$ cat config.mk
export PLATFORM = ihp-sg13g2
export DESIGN_NAME = hazard_ctrl
export DESIGN_NICKNAME = d
export VERILOG_FILES = /design/src/rtl/hazard_ctrl.sv
export SDC_FILE = /design/constraint.sdc
export NUM_CORES = 1
export LEC_CHECK = 0
export BUFFER_PORTS_ARGS = -buffer_cell sg13g2_buf_4
export CELL_PAD_IN_SITES_DETAIL_PLACEMENT = 1
export CELL_PAD_IN_SITES_GLOBAL_PLACEMENT = 2
export CORE_ASPECT_RATIO = 2
export CORE_MARGIN = 24
export CORE_UTILIZATION = 39
export CTS_BUF_LIST = sg13g2_buf_8
export DETAILED_ROUTE_END_ITERATION = 10
export HOLD_SLACK_MARGIN = 0.12
export PLACE_DENSITY_LB_ADDON = 0.1
export SLEW_MARGIN = 20
export SYNTH_ARGS = -nofsm -noshare
export SYNTH_HDL_FRONTEND = slang
export SYNTH_SLANG_ARGS = --single-unit
$ cat constraint.sdc
create_clock -name clk -period 4.5 [get_ports clk]
set_clock_uncertainty 0.15 [all_clocks]
set_input_delay 0.225 -clock clk [delete_from_list [all_inputs] [get_ports clk]]
set_output_delay 0.225 -clock clk [all_outputs]
set_load 0.05 [all_outputs]
$ cat src/rtl/hazard_ctrl.sv
`default_nettype none
// ============================================================================
// Module   : hazard_ctrl
// Purpose  : Sequencing, forwarding, trap and memory-stall control for the
//            3-stage IF | DE | MW pipeline.
// Revision : 1.0 - initial release
// ============================================================================
module hazard_ctrl #(
  parameter int TIMEOUT = 16,
  parameter int CNT_W   = 32
) (
  input  logic             clk,
  input  logic             rst,
  input  logic [4:0]       rs1_de,
  input  logic [4:0]       rs2_de,
  input  logic [4:0]       rd_mw,
  input  logic             reg_wr_mw,
  input  logic             mem_rd_mw,
  input  logic             mem_wr_mw,
  input  logic             dmem_ack,
  input  logic             br_taken_de,
  input  logic             mret_de,
  input  logic             intr_req,
  output logic [1:0]       pc_sel,
  output logic             pc_en,
  output logic             ifid_en,
  output logic             ifid_flush,
  output logic             demw_en,
  output logic             demw_flush,
  output logic             fwd_a,
  output logic             fwd_b,
  output logic             dmem_req,
  output logic             intr_ack,
  output logic             bus_err,
  output logic [CNT_W-1:0] stall_cnt
);

  localparam logic [0:0]       ST_RUN      = 1'b0;
  localparam logic [0:0]       ST_MEM_WAIT = 1'b1;
  localparam logic [1:0]       C_PC_SEQ    = 2'b00;
  localparam logic [1:0]       C_PC_BR     = 2'b01;
  localparam logic [1:0]       C_PC_MTVEC  = 2'b10;
  localparam logic [1:0]       C_PC_EPC    = 2'b11;
  localparam logic [7:0]       C_TIMEOUT   = 8'(TIMEOUT);
  localparam logic [CNT_W-1:0] C_CNT_MAX   = '1;

  logic [0:0]       fsm_q, fsm_d;
  logic             in_trap_q, in_trap_d;
  logic [7:0]       wait_cnt_q, wait_cnt_d;
  logic [CNT_W-1:0] stall_cnt_q, stall_cnt_d;
  logic             w_mem_op;
  logic             w_redirect;

  assign w_mem_op  = mem_rd_mw | mem_wr_mw;
  assign fwd_a     = reg_wr_mw & (rd_mw != 5'd0) & (rd_mw == rs1_de);
  assign fwd_b     = reg_wr_mw & (rd_mw != 5'd0) & (rd_mw == rs2_de);
  assign stall_cnt = stall_cnt_q;

  always_comb begin
    pc_sel      = C_PC_SEQ;
    pc_en       = 1'b1;
    ifid_en     = 1'b1;
    ifid_flush  = 1'b0;
    demw_en     = 1'b1;
    demw_flush  = 1'b0;
    dmem_req    = w_mem_op;
    intr_ack    = 1'b0;
    bus_err     = 1'b0;
    w_redirect  = 1'b0;
    fsm_d       = fsm_q;
    in_trap_d   = in_trap_q;
    wait_cnt_d  = wait_cnt_q;

    case (fsm_q)
      ST_RUN: begin
        if (w_mem_op && !dmem_ack) begin
          pc_en      = 1'b0;
          ifid_en    = 1'b0;
          demw_en    = 1'b0;
          fsm_d      = ST_MEM_WAIT;
          wait_cnt_d = 8'd1;
        end else begin
          w_redirect = 1'b1;
        end
      end
      ST_MEM_WAIT: begin
        if (dmem_ack) begin
          fsm_d      = ST_RUN;
          wait_cnt_d = 8'd0;
          w_redirect = 1'b1;
        end else if (wait_cnt_q == C_TIMEOUT) begin
          // Abandoned access is reported as a trap through mtvec.
          bus_err    = 1'b1;
          dmem_req   = 1'b0;
          pc_sel     = C_PC_MTVEC;
          ifid_flush = 1'b1;
          demw_flush = 1'b1;
          in_trap_d  = 1'b1;
          fsm_d      = ST_RUN;
          wait_cnt_d = 8'd0;
        end else begin
          pc_en      = 1'b0;
          ifid_en    = 1'b0;
          demw_en    = 1'b0;
          wait_cnt_d = wait_cnt_q + 8'd1;
        end
      end
      default: fsm_d = ST_RUN;
    endcase

    if (w_redirect) begin
      if (intr_req && !in_trap_q) begin
        pc_sel     = C_PC_MTVEC;
        ifid_flush = 1'b1;
        demw_flush = 1'b1;
        intr_ack   = 1'b1;
        in_trap_d  = 1'b1;
      end else if (mret_de) begin
        pc_sel     = C_PC_EPC;
        ifid_flush = 1'b1;
        in_trap_d  = 1'b0;
      end else if (br_taken_de) begin
        pc_sel     = C_PC_BR;
        ifid_flush = 1'b1;
      end
    end

    stall_cnt_d = (!pc_en && (stall_cnt_q != C_CNT_MAX)) ? stall_cnt_q + 1'b1
                                                          : stall_cnt_q;

    if (!rst) begin
      pc_en      = 1'b0;
      ifid_flush = 1'b1;
      demw_flush = 1'b1;
      dmem_req   = 1'b0;
      intr_ack   = 1'b0;
      bus_err    = 1'b0;
      pc_sel     = C_PC_SEQ;
    end
  end

  always_ff @(posedge clk) begin
    if (!rst) begin
      fsm_q       <= ST_RUN;
      in_trap_q   <= 1'b0;
      wait_cnt_q  <= 8'd0;
      stall_cnt_q <= '0;
    end else begin
      fsm_q       <= fsm_d;
      in_trap_q   <= in_trap_d;
      wait_cnt_q  <= wait_cnt_d;
      stall_cnt_q <= stall_cnt_d;
    end
  end

endmodule
`default_nettype wire

$ cat ihp-sg13g2_excerpts/config.mk
# Excerpt of ihp-sg13g2/config.mk
# A value set with ?= is a default, which the design's own settings replace.
export DONT_USE_CELLS += \
sg13g2_lgcp_1 \
sg13g2_sighold \
sg13g2_slgcp_1 \
sg13g2_dfrbp_2
export MIN_ROUTING_LAYER    ?= Metal2
export MAX_ROUTING_LAYER    ?= Metal5
$ cat ihp-sg13g2_excerpts/tech.lef
# Excerpt of ihp-sg13g2/lef/sg13g2_tech.lef
LAYER Metal1
  TYPE ROUTING ;
  DIRECTION HORIZONTAL ;
  PITCH 0.42 ;
  WIDTH 0.16 ;
END Metal1
LAYER Metal2
  TYPE ROUTING ;
  DIRECTION VERTICAL ;
  PITCH 0.48 ;
  WIDTH 0.20 ;
END Metal2
LAYER Metal3
  TYPE ROUTING ;
  DIRECTION HORIZONTAL ;
  PITCH 0.42 ;
  WIDTH 0.20 ;
END Metal3
LAYER Metal4
  TYPE ROUTING ;
  DIRECTION VERTICAL ;
  PITCH 0.48 ;
  WIDTH 0.20 ;
END Metal4
LAYER Metal5
  TYPE ROUTING ;
  DIRECTION HORIZONTAL ;
  PITCH 0.42 ;
  WIDTH 0.20 ;
END Metal5
# Excerpt of ihp-sg13g2/lef/sg13g2_stdcell.lef
SITE CoreSite
  CLASS CORE ;
  SIZE 0.48 BY 3.78 ;
END CoreSite
$ cat ihp-sg13g2_excerpts/setRC.tcl
# Excerpt of ihp-sg13g2/setRC.tcl
# kohm/um and pF/um, for estimates until the routed wires are extracted.
set_layer_rc -layer Metal2 -resistance 2.53519E-03 -capacitance 1.69121E-04
set_layer_rc -layer Metal3 -resistance 1.54329E-03 -capacitance 1.82832E-04
set_layer_rc -layer Metal4 -resistance 6.31424E-04 -capacitance 1.66454E-04
set_layer_rc -layer Metal5 -resistance 6.84051E-04 -capacitance 8.57431E-05
set_wire_rc -signal -resistance 2.07259E-03 -capacitance 1.73072E-04
set_wire_rc -clock -resistance 2.48603E-03 -capacitance 1.44812E-04
$ cat ihp-sg13g2_excerpts/cells.lib
/* Excerpt of the cell library that the flow read, with its values unchanged. It holds, for a
   selection of cell families, the type with the most instances after synthesis of run 1. Some cells
   of the worst setup path after synthesis of run 1 are included. Some of that path's arcs have
   their delay table, in full. Of an arc's conditions, only those that set its delay on the path are
   kept. The other tables are samples, cut to their first index points. Everything else is left out.
   */
/* ihp-sg13g2/lib/sg13g2_stdcell_typ_1p20V_25C.lib */
library (sg13g2_stdcell_typ_1p20V_25C) {
  delay_model : table_lookup;
  capacitive_load_unit (1,pf);
  leakage_power_unit : "1pW";
  time_unit : "1ns";
  voltage_unit : "1V";
  nom_temperature : 25;
  nom_voltage : 1.2;
  operating_conditions (sg13g2_stdcell_typ_1p20V_25C) {
    process : 1;
    temperature : 25;
    voltage : 1.2;
  }
  lu_table_template (TIMING_DELAY_7x7ds1) {
    variable_1 : input_net_transition;
    variable_2 : total_output_net_capacitance;
  }
  power_lut_template (passive_POWER_7x1ds1) {
    variable_1 : input_transition_time;
  }
  cell (sg13g2_dfrbpq_1) {
    area : 48.9888;
    cell_leakage_power : 510.516;
    pin (Q) {
      direction : "output";
      function : "IQ";
      timing () {
        related_pin : "CLK";
        timing_sense : non_unate;
        timing_type : rising_edge;
        cell_rise (TIMING_DELAY_7x7ds1) {
          index_1 ("0.0186, 0.0966, 0.174, 0.3294, 0.6408, 1.263, 2.5074");
          index_2 ("0.001, 0.0234, 0.039, 0.0648, 0.108, 0.18, 0.3");
          values ( \
            "0.156312, 0.221556, 0.264872, 0.336742, 0.456284, 0.655461, 0.98727", \
            "0.193883, 0.259702, 0.303134, 0.374646, 0.494267, 0.693571, 1.02603", \
            "0.219552, 0.28525, 0.328671, 0.400172, 0.519756, 0.718981, 1.05283", \
            "0.258003, 0.323679, 0.367198, 0.438686, 0.558207, 0.75734, 1.0894", \
            "0.313349, 0.378983, 0.422406, 0.494019, 0.613563, 0.812697, 1.14462", \
            "0.389671, 0.455303, 0.498808, 0.570266, 0.689911, 0.889149, 1.22102", \
            "0.492522, 0.55849, 0.601935, 0.673454, 0.793027, 0.992345, 1.32417" \
          );
        }
      }
    }
    pin (CLK) {
      direction : "input";
      capacitance : 0.00276968;
      internal_power () {
        rise_power (passive_POWER_7x1ds1) {
          index_1 ("0.0186, 0.0966, 0.174");
          values ( \
            "0.0110468, 0.0106605, 0.0106869" \
          );
        }
      }
    }
    pin (D) {
      direction : "input";
      capacitance : 0.00141962;
    }
    pin (RESET_B) {
      direction : "input";
      capacitance : 0.00508666;
    }
    ff (IQ,IQN) {
      clear : "RESET_B'";
      clocked_on : "CLK";
      next_state : "D";
    }
  }
  cell (sg13g2_mux2_1) {
    area : 18.144;
    cell_leakage_power : 246.339;
    pin (X) {
      direction : "output";
      function : "(!S*A0)+(S*A1)";
      timing () {
        related_pin : "S";
        timing_sense : negative_unate;
        timing_type : combinational;
        when : "(A0 * !A1)";
        cell_rise (TIMING_DELAY_7x7ds1) {
          index_1 ("0.0186, 0.0966, 0.174, 0.3294, 0.6408, 1.263, 2.5074");
          index_2 ("0.001, 0.0234, 0.039, 0.0648, 0.108, 0.18, 0.3");
          values ( \
            "0.115562, 0.184804, 0.228487, 0.300162, 0.420002, 0.619189, 0.950864", \
            "0.148863, 0.218209, 0.261906, 0.333675, 0.453421, 0.652689, 0.984593", \
            "0.169573, 0.238893, 0.282511, 0.354227, 0.473924, 0.673092, 1.00505", \
            "0.198968, 0.268352, 0.312032, 0.383808, 0.503451, 0.702602, 1.03451", \
            "0.239616, 0.309238, 0.352924, 0.424786, 0.544443, 0.743686, 1.07545", \
            "0.291374, 0.361519, 0.405289, 0.477068, 0.596893, 0.796155, 1.12786", \
            "0.354329, 0.426147, 0.46997, 0.541779, 0.661602, 0.861093, 1.19323" \
          );
        }
      }
    }
    pin (A0) {
      direction : "input";
      capacitance : 0.00278055;
    }
    pin (A1) {
      direction : "input";
      capacitance : 0.00288461;
    }
    pin (S) {
      direction : "input";
      capacitance : 0.00505031;
    }
  }
  cell (sg13g2_nor2_1) {
    area : 7.2576;
    cell_leakage_power : 82.9235;
    pin (Y) {
      direction : "output";
      function : "!(A+B)";
    }
    pin (A) {
      direction : "input";
      capacitance : 0.00304068;
    }
    pin (B) {
      direction : "input";
      capacitance : 0.00291906;
    }
  }
  cell (sg13g2_o21ai_1) {
    area : 9.072;
    cell_leakage_power : 126.64;
    pin (Y) {
      direction : "output";
      function : "!((A1+A2)*B1)";
    }
    pin (A1) {
      direction : "input";
      capacitance : 0.00337155;
    }
    pin (A2) {
      direction : "input";
      capacitance : 0.0033406;
    }
    pin (B1) {
      direction : "input";
      capacitance : 0.00320963;
    }
  }
}
* Use of the excerpt's cells after synthesis of run 1 *
instances and area
  library cell                   count  area (um^2)
  nor2_1                         45     326.6
  dfrbpq_1                       42     2057.5
  o21ai_1                        27     244.9
  mux2_1                         20     362.9
  types not in the excerpt (28)  187    1924.9
  all cells                      321    4916.9

* Worst setup path after synthesis of run 1, arc by arc *
Ideal clock, no wire load.

launch
  path kind = register -> register
  clock arrival at the launching flip-flop = 0.0000 ns

arc by arc
  library cell  pins      transitions   input transition (ns)  load (pF)  arc delay (ns)  output arrival (ns)
  dfrbpq_1      CLK -> Q  rise -> rise  0.0000                 0.0646     0.3273          0.3273
  nand4_1       A -> Y    rise -> fall  0.2684                 0.0142     0.2482          0.5755
  nor4_2        B -> Y    fall -> rise  0.2198                 0.0179     0.2607          0.8362
  and4_1        C -> X    rise -> rise  0.2213                 0.0087     0.2254          1.0616
  buf_8         A -> X    rise -> rise  0.0630                 0.0353     0.0910          1.1525
  buf_8         A -> X    rise -> rise  0.0328                 0.0352     0.0762          1.2287
  nor4_1        D -> Y    rise -> fall  0.0315                 0.0050     0.0395          1.2682
  mux2_1        S -> X    fall -> rise  0.0472                 0.0014     0.1290          1.3972

at the end point
  arrival = 1.3972 ns
  required time = 4.2318 ns
  path slack = 2.8346 ns

==> flow_metrics.env, run 1 <==
export IMPL_status="finished clean"
export IMPL_p_sw_w=0.000149
export IMPL_area_sequential_um2=2060
export IMPL_p_seq_share_pct=61.1
export IMPL_grt_max_degree=9
export IMPL_routedWlPerCell_um=25.7
export IMPL_maxSlewViolCount=0
export IMPL_wl_metal4_um=436
export IMPL_cts_tree="built"
export IMPL_slew_headroom_pct=87.8
export IMPL_cp_top_family="simple AND/OR/NAND/NOR gates"
export IMPL_grt_pass1_wl_um=18200
export IMPL_antenna_cells=0
export IMPL_std_cell_rows=41
export IMPL_slowest_stage="nor4_2"
export IMPL_fin_ws_ns=2.46
export IMPL_nets=465
export IMPL_leakage_nw=362
export IMPL_p_int_w=0.000688
export IMPL_yosysUniqueCellTypes=32
export IMPL_yosys_warnings=1
export IMPL_peakVddDrop_mv=1.74
export IMPL_die_h_um=207
export IMPL_rsz0062_at_grt="false"
export IMPL_vias=2542
export IMPL_p_comb_share_pct=8.4
export IMPL_period_share_pct=45.4
export IMPL_hold_path_class="in -> reg"
export IMPL_crit_end="stall_cnt[25]"
export IMPL_fillers=868
export IMPL_finalSetupViolCount=0
export IMPL_critPathLaunch="stall_cnt[3]"
export IMPL_final_util_pct=51.8
export IMPL_pin_count=68
export IMPL_rr_startpoint="stall_cnt[3]"
export IMPL_fin_tns_setup_ns=0
export IMPL_reg2regPathDepth=7
export IMPL_die_area_um2=26300
export IMPL_cp_num_buf_inv=2
export IMPL_drv_fanout=0
export IMPL_max_freq_mhz=490
export IMPL_clock_tree_root_cell="buf_8"
export IMPL_drt_wl_total_um=11400
export IMPL_cp_required_ns=4.39
export IMPL_postCtsSetupRepairBufs=0
export IMPL_metal2_length_um=6120
export IMPL_power_total_w=0.000838
export IMPL_path_cells="nand4_1, nor4_2, nand4_1, buf_1, buf_1, or3_1, a21oi_1"
export IMPL_critPathKind="reg -> reg"
export IMPL_final_layout_size_suffix_gt1_share_pct=18.7
export IMPL_metal3_length_um=4860
export IMPL_ant_nets=0
export IMPL_taps=0
export IMPL_syn_inst=321
export IMPL_period_minus_slack_ns=2.04
export IMPL_grt_usage_pct=6.30
export IMPL_tightest_slew_ns=0.306
export IMPL_end_kind="flop"
export IMPL_cts_resized=0
export IMPL_worstPathArrival_ns=1.94
export IMPL_clock_sinks=42
export IMPL_drv_cap=0
export IMPL_drc=0
export IMPL_hold_viol_final=0
export IMPL_crit_fanout=8
export IMPL_cts_inserted_buffers=9
export IMPL_portBuffers=67
export IMPL_p_clk_share_pct=30.5
export IMPL_p_per_area_nw_per_um2=132
export IMPL_reg2reg_slack_ns=2.46
export IMPL_drtIter0Drc=126
export IMPL_synth_seq_cells=42
export IMPL_yosysSeqAreaShare_pct=41.8
export IMPL_hpwlAfterDp_um=9300
export IMPL_antenna_found_initial=0
export IMPL_netlist_area_um2=4920
export IMPL_path_clk_slew_ns=0.03
export IMPL_clock_latency_ns=0.17
export IMPL_swShare_pct=17.8
export IMPL_critical_path_max_stage_delay_ns=0.34
export IMPL_die_w_um=127
export IMPL_ctsHoldBuffers=1
export IMPL_start_util_pct=40.1
export IMPL_rr_endpoint="stall_cnt[25]"
export IMPL_cp_start_kind="flop"
export IMPL_core_area_um2=12300
export IMPL_area_growth_pct=29.4
export IMPL_syn_area_per_cell_um2=15.3
export IMPL_gp_routability_congestion=0.583
export IMPL_clockBufferDepth=2
export IMPL_cp_num_cells=7
export IMPL_cts_htree_levels=3
export IMPL_grt_pass1_vias=2695
export IMPL_overflow=0
export IMPL_multi_input_area_um2=2550
export IMPL_drtPass1Iterations=4
export IMPL_preCtsSetupSlack_ns=2.49
export IMPL_avgViaCountPerCell=5.71
[metal layers]
layer,track usage (%),share of wire (%)
Metal5,0,0
Metal4,0.0887,3.8
Metal3,9.19,43
Metal2,16.8,54
[cell usage in the layout (no fill, tap or decap)]
cell type,count
buf_4,67
nor2_1,45
dfrbpq_1,42
tiehi,42
o21ai_1,27
inv_1,21
mux2_1,20
and2_1,19
a21oi_1,18
buf_1,18
nand2_1,14
nor4_1,13
nor3_1,11
nand3_1,11
nand4_1,11
or3_1,10
buf_8,9
xnor2_1,7
nor2b_1,5
nand2b_1,5
xor2_1,4
and3_1,4
a22oi_1,4
or4_1,3
and4_1,3
nor4_2,3
nand3b_1,3
nor2_2,1
or2_1,1
nand2_2,1
or2_2,1
nor3_2,1
dlygate4sd3_1,1
[worst min-delay path: stages]
cell	delay (ns)
buf_4	0.06
nand2_1	0.03
o21ai_1	0.06
a21oi_1	0.04
[stage by stage]
| step | area, um^2 | std cells | hold slack, ns |
|---|---|---|---|
| 5_1_grt | 6360 | 445 | 0.145 |
| 2_1_floorplan | 5210 | 362 | 0.137 |
| 4_1_cts | 6360 | 445 | 0.142 |
| 6_report | 6360 | 445 | 0.153 |
| 3_5_place_dp | 6100 | 429 | 0.168 |
| 3_3_place_gp | 6100 | 429 | 0.153 |
[final cells by class]
class	count	area share, %
Clock buffer	9	3.34
Multi-Input combinational cell	245	40.1
Clock inverter	6	0.513
Timing Repair Buffer	86	17.6
Tie cell	42	4.79
Inverter	15	1.28
Sequential cell	42	32.3
[sequential cells by signal, indices dropped and copies added (netlist names)]
| register | cells |
|---|---|
| stall_cnt | 32 |
| wait_cnt_q | 8 |
| fsm_q | 1 |
| in_trap_q | 1 |
[Yosys cell counts]
master,number,share of area (%)
a21oi_1,18,3.3
a22oi_1,4,0.88
and2_1,19,3.5
and3_1,4,1.0
and4_1,3,0.89
buf_1,11,1.6
buf_4,3,0.89
buf_8,4,1.9
dfrbpq_1,42,42
inv_1,15,1.7
mux2_1,20,7.4
nand2_1,14,2.1
nand2_2,1,0.22
nand2b_1,5,0.92
nand3_1,11,2.0
nand3b_1,3,0.77
nand4_1,11,2.4
nor2_1,45,6.6
nor2_2,1,0.22
nor2b_1,5,0.92
nor3_1,11,2.0
nor3_2,1,0.33
nor4_1,13,2.9
nor4_2,3,1.3
o21ai_1,27,5.0
or2_1,1,0.18
or2_2,1,0.22
or3_1,10,2.6
or4_1,3,0.89
tiehi,1,0.15
xnor2_1,7,2.1
xor2_1,4,1.2
[cell families (layout without fill, tap and decap cells)]
logic type,Yosys count,after routing,synth area share [%]
AOI/OAI and AO/OA,49,49,9.19
xor gates and xnor gates,11,11,3.25
buffers and inverters,33,116,6.09
DFF,42,42,41.8
muxes,20,20,7.38
other,1,42,0.148
and+or+nand+nor,165,165,32.1
[power by group through the flow]
stage	Sequential [W]	Combinational [W]	Clock [W]
floorplan	0.000518	0.0000395	0
global placement	0.000516	0.0000691	0
detailed placement	0.000517	0.0000699	0
CTS	0.000512	0.0000707	0.000263
global route	0.000512	0.0000779	0.000280
finish	0.000512	0.0000705	0.000255
[worst min path at each step]
| stage | start | endpoint | slack [ns] | cells past startpoint |
|---|---|---|---|---|
| after floorplan | fsm_q | wait_cnt_q[0] | 0.14 | 1 |
| after global placement | wait_cnt_q[7] | wait_cnt_q[7] | 0.15 | 2 |
| after detailed placement | wait_cnt_q[7] | wait_cnt_q[7] | 0.17 | 2 |
| after CTS | mret_de | in_trap_q | 0.14 | 4 |
| after global routing | mret_de | in_trap_q | 0.15 | 4 |
| final | mret_de | in_trap_q | 0.15 | 4 |
Power figures use the tool's default switching activity.
==> run 2, diff against run 1 <==
--- a/config.mk
+++ b/config.mk
@@ -10,7 +10,7 @@
 export CELL_PAD_IN_SITES_GLOBAL_PLACEMENT = 2
 export CORE_ASPECT_RATIO = 2
 export CORE_MARGIN = 24
-export CORE_UTILIZATION = 39
+export CORE_UTILIZATION = 36
 export CTS_BUF_LIST = sg13g2_buf_8
 export DETAILED_ROUTE_END_ITERATION = 10
 export HOLD_SLACK_MARGIN = 0.12
==> constraint.sdc (replaced) <==
create_clock -name clk -period 1.9 [get_ports clk]
set_clock_uncertainty 0.15 [all_clocks]
set_input_delay 0.095 -clock clk [delete_from_list [all_inputs] [get_ports clk]]
set_output_delay 0.095 -clock clk [all_outputs]
set_load 0.05 [all_outputs]
==> run 2 against run 1 <==
  * Sequential share of layout area is 0.70 points lower
  * Total power up 140%
  * Utilization down 3.4 points
  * Worst hold slack gained 0.017 ns
  * Clock power up 140%
  * Via count increased by 1.5%
  * Sequential cell count did not move
  * Critical endpoint is now in_trap_q
==> flow_metrics.env, run 2 (synthesized netlist as in run 1, its figures left out) <==
export IMPL_clock_sinks=42
export IMPL_maxSlewViolCount=0
export IMPL_fin_hold_ws_ns=0.170
export IMPL_period_share_pct=93.1
export IMPL_cts_htree_levels=3
export IMPL_status="finished clean"
export IMPL_die_area_um2=27900
export IMPL_critical_path_max_stage_delay_ns=0.40
export IMPL_overflow=0
export IMPL_pin_count=68
export IMPL_grt_use_metal3_pct=8.36
export IMPL_final_common_cell="buf_4"
export IMPL_avgViaCountPerCell=5.65
export IMPL_drt_wl_total_um=11700
export IMPL_nets=477
export IMPL_antenna_cells=0
export IMPL_portBuffers=67
export IMPL_fin_tns_setup_ns=0
export IMPL_critPathKind="in -> reg"
export IMPL_die_h_um=213
export IMPL_clock_tree_root_cell="buf_8"
export IMPL_final_layout_size_suffix_gt1_share_pct=19.5
export IMPL_drtPass1Iterations=4
export IMPL_final_cell_mix="67 x buf_4, 45 x nor2_1, 42 x dfrbpq_1, 42 x tiehi, 27 x o21ai_1"
export IMPL_hpwlAfterDp_um=9480
export IMPL_cp_start_kind="primary input"
export IMPL_reg2reg_slack_ns=0.16
export IMPL_slowest_stage="dlygate4sd3_1"
export IMPL_rsz0062_at_grt="false"
export IMPL_grt_most_used_layer="Metal2"
export IMPL_area_growth_pct=32.2
export IMPL_grt_usage_pct=5.89
export IMPL_metal4_usage_pct=0
export IMPL_p_per_area_nw_per_um2=306
export IMPL_drv_cap=0
export IMPL_clockBufferDepth=2
export IMPL_cts_tree="built"
export IMPL_path_cells="dlygate4sd3_1, buf_4, buf_1, o21ai_1, dlygate4sd3_1, a21oi_1, dlygate4sd3_1"
export IMPL_peakVddDrop_mv=3.58
export IMPL_hold_path_class="reg -> reg"
export IMPL_hold_viol_final=0
export IMPL_preCtsSetupSlack_ns=0.0999
export IMPL_tightest_slew_ns=0.306
export IMPL_cpMostUsedCell="dlygate4sd3_1"
export IMPL_path_clk_slew_ns=0.03
export IMPL_final_design_area_no_fill_um2=6500
export IMPL_core_area_um2=13400
export IMPL_antenna_found_initial=0
export IMPL_grt_pass1_vias=2731
export IMPL_finalSetupViolCount=0
export IMPL_leakage_nw=424
export IMPL_largest_register_ffs=32
export IMPL_period_minus_slack_ns=1.77
export IMPL_gp_routability_congestion=0.549
export IMPL_start_util_pct=36.6
export IMPL_final_util_pct=48.4
export IMPL_use_metal2_pct=16.2
export IMPL_fin_ws_ns=0.132
export IMPL_slew_headroom_pct=87.8
export IMPL_drc=0
export IMPL_crit_fanout=8
export IMPL_max_freq_mhz=566
export IMPL_drtIter0Drc=153
export IMPL_taps=0
export IMPL_place_area_um2=6160
export IMPL_vias=2581
export IMPL_grt_max_degree=9
export IMPL_worstPathArrival_ns=1.67
export IMPL_routedWlPerCell_um=25.6
export IMPL_die_w_um=131
export IMPL_ant_nets=0
export IMPL_end_kind="flop"
export IMPL_cp_required_ns=1.81
export IMPL_cts_inserted_buffers=9
export IMPL_grt_pass1_wl_um=18400
export IMPL_clock_latency_ns=0.17
export IMPL_std_cell_rows=43
export IMPL_drv_fanout=0
-- run 2: cell count changes in the layout (fill, tap and decap cells not counted), sizes merged --
cell         before  now
dlygate4sd3       1    5
buf              94  102
-- run 2: through the flow --
step / total power [W] / std cells
final: 0.00199 / 457
after global routing: 0.00206 / 457
after CTS: 0.00200 / 456
after detailed placement: 0.00139 / 436
after global placement: 0.00139 / 436
after floorplan: 0.00132 / 362
-- run 2: critical path, delay by kind of cell --
| kind | cells | cell delay [ns] |
|---|---|---|
| AO/OA/AOI/OAI | 2 | 0.15 |
| buffers and inverters | 5 | 1.42 |
-- run 2: worst paths after layout --
path / endpoint / start / cells after the start
worst max-delay path: in_trap_q / rst / 7
worst min-delay path: wait_cnt_q[7] / wait_cnt_q[7] / 2
worst max register to register: stall_cnt[7] / stall_cnt[0] / 7
worst min register to register: wait_cnt_q[7] / wait_cnt_q[7] / 2
-- run 2: final cells by class --
cell class              instances  area [um^2]
fillers                       966         6920
multi-input cells             245         2560
flip-flops and latches         42         2060
repair buffers                 98         1250
tie cells                      42          305
clock buffers                   9          212
inverters                      15         81.6
clock inverters                 6         32.7
-- run 2: repair_timing --
action	in CTS	in global routing
hold buffers	5	0
setup endpoints to repair	0	9
setup buffers	0	1
resized for setup	0	1
hold endpoints to repair	10	0
-- run 2: report_power, final --
group	switching, W	total, W	internal [W]
sequential	0.00000745	0.00121	0.00121
clock	0.000244	0.000602	0.000357
combinational	0.000100	0.000172	0.0000719
-- run 2: per-layer routing --
layer,routed length [um],vias up
Metal5,0,-
Metal4,159,0
Metal3,4740,34
Metal2,6790,1156
Metal1,-,1391
==> run 3, diff against run 2 <==
--- a/config.mk
+++ b/config.mk
@@ -15,6 +15,7 @@
 export DETAILED_ROUTE_END_ITERATION = 10
 export HOLD_SLACK_MARGIN = 0.12
 export PLACE_DENSITY_LB_ADDON = 0.1
+export SETUP_SLACK_MARGIN = 0.4
 export SLEW_MARGIN = 20
 export SYNTH_ARGS = -nofsm -noshare
 export SYNTH_HDL_FRONTEND = slang
==> run 3 against run 2 <==
  * Largest cell class unchanged
  * Sequential power barely moved
  * Critical endpoint is now stall_cnt[20]
  * Global-route usage rose by 0.50 points
  * Largest power group unchanged
  * Highest routed layer unchanged
  * Fmax rose by 11%
  * Setup slack improved by 0.18 ns
  * Critical path type is now reg -> reg
==> flow_metrics.env, run 3 (synthesized netlist as in run 1, its figures left out) <==
export IMPL_drtPass1Iterations=4
export IMPL_clockBufferDepth=2
export IMPL_power_total_w=0.00203
export IMPL_clock_tree_root_cell="buf_8"
export IMPL_antenna_found_initial=0
export IMPL_overflow=0
export IMPL_grt_pass1_vias=2853
export IMPL_nets=511
export IMPL_die_w_um=131
export IMPL_cp_start_kind="flop"
export IMPL_clock_latency_ns=0.18
export IMPL_p_clk_share_pct=30.6
export IMPL_place_area_um2=6190
export IMPL_worstPathArrival_ns=1.50
export IMPL_grt_pass1_wl_um=19700
export IMPL_vias=2791
export IMPL_avgViaCountPerCell=5.67
export IMPL_p_per_area_nw_per_um2=281
export IMPL_cts_inserted_buffers=9
export IMPL_drtIter0Drc=197
export IMPL_period_minus_slack_ns=1.59
export IMPL_preCtsSetupSlack_ns=0.159
export IMPL_p_sw_w=0.000376
export IMPL_drv_cap=0
export IMPL_fillers=934
export IMPL_taps=0
export IMPL_swShare_pct=18.5
export IMPL_fin_ws_ns=0.308
export IMPL_cp_required_ns=1.81
export IMPL_drc=0
export IMPL_std_cell_rows=43
export IMPL_drv_fanout=0
export IMPL_finalSetupViolCount=0
export IMPL_critPathKind="reg -> reg"
export IMPL_tightest_slew_ns=0.290
export IMPL_p_seq_share_pct=60.0
export IMPL_hpwlAfterDp_um=9590
export IMPL_final_cell_mix="65 x buf_4, 44 x nor2_1, 42 x tiehi"
export IMPL_fin_tns_setup_ns=0
export IMPL_cts_tree="built"
export IMPL_status="finished clean"
export IMPL_slew_headroom_pct=88.4
export IMPL_start_util_pct=36.6
export IMPL_core_area_um2=13400
export IMPL_area_growth_pct=46.5
export IMPL_die_h_um=213
export IMPL_hold_viol_final=0
export IMPL_rsz0062_at_grt="true"
export IMPL_p_comb_share_pct=9.4
export IMPL_drt_wl_total_um=13000
export IMPL_grt_usage_pct=6.38
export IMPL_p_int_w=0.00165
export IMPL_crit_fanout=6
export IMPL_path_clk_slew_ns=0.03
export IMPL_peakVddDrop_mv=3.67
export IMPL_final_layout_size_suffix_gt1_share_pct=31.3
export IMPL_hold_path_class="reg -> reg"
export IMPL_end_kind="flop"
export IMPL_antenna_cells=0
export IMPL_ant_nets=0
export IMPL_routedWlPerCell_um=26.4
export IMPL_gp_routability_congestion=0.547
export IMPL_maxSlewViolCount=0
export IMPL_final_design_area_no_fill_um2=7200
export IMPL_clock_sinks=42
export IMPL_grt_max_degree=9
export IMPL_period_share_pct=83.8
export IMPL_final_common_cell="buf_4"
export IMPL_die_area_um2=27900
export IMPL_pin_count=68
export IMPL_reg2reg_slack_ns=0.31
export IMPL_max_freq_mhz=628
export IMPL_largest_register_ffs=32
export IMPL_cts_htree_levels=3
export IMPL_leakage_nw=391
export IMPL_portBuffers=67
run 3: cell count changes in the layout (fill, tap and decap cells not counted), moves of 5 or more:
| cell | change |
|---|---|
| buf_1 | +17 |
| a21oi_2 | +6 |
| buf_8 | +10 |
| nor3_1 | -5 |
| a21oi_1 | -6 |
| dfrbpq_1 | -23 |
| nor3_2 | +5 |
| buf_2 | +8 |
| dfrbpq_2 | +23 |
| nor4_2 | +9 |
| nor4_1 | -9 |
run 3: layout make-up:
type                    count  area (um^2)  share of cell area (%)
flip-flops and latches     42         2100                    29.1
inverters                  15         81.6                    1.13
tie cells                  42          305                    4.23
clock inverters             7         38.1                   0.529
multi-input cells         245         2740                    38.0
repair buffers            132         1730                    24.0
clock buffers               9          212                    2.95
run 3: critical path: stages (launching register included):
cell	delay, ns
dfrbpq_2	0.19
nand4_1	0.11
buf_2	0.11
nor4_2	0.15
buf_2	0.15
and4_2	0.23
buf_2	0.11
buf_1	0.10
nor4_2	0.05
mux2_1	0.13
run 3: final timing paths:
kind,from,endpoint,cells after the start
setup reg to reg,stall_cnt[8],stall_cnt[20],9
hold / removal,wait_cnt_q[7],wait_cnt_q[7],2
hold reg to reg,wait_cnt_q[7],wait_cnt_q[7],2
setup / recovery,stall_cnt[8],stall_cnt[20],9
run 3: timing repair:
action	CTS	global route
hold endpoints to repair	4	0
pin swaps	7	20
endpoints found under the setup margin	39	40
hold buffers	4	0
gates resized for setup	31	32
setup buffers	22	14
run 3: layer usage:
layer   vias to the layer above  GRT usage, %  wire length, um
Metal5                        -             0                0
Metal4                        0             0              382
Metal3                       52          8.72             5030
Metal2                     1280          18.0             7560
Metal1                     1459             -                -
run 3: through the flow:
stage / utilization [%] / hold slack (ns) / instances
2_1_floorplan: - / 0.113 / 362
3_3_place_gp: 46.1 / 0.162 / 436
3_5_place_dp: 46.1 / 0.165 / 436
4_1_cts: 51.0 / 0.151 / 478
5_1_grt: 53.7 / 0.188 / 492
6_report: 53.7 / 0.165 / 492
run 3: power by group through the flow:
stage          clock, W  sequential (W)  combinational (W)
2_1_floorplan         0         0.00123          0.0000936
3_3_place_gp          0         0.00123           0.000166
3_5_place_dp          0         0.00123           0.000168
4_1_cts        0.000632         0.00121           0.000181
5_1_grt        0.000673         0.00122           0.000209
6_report       0.000621         0.00122           0.000191
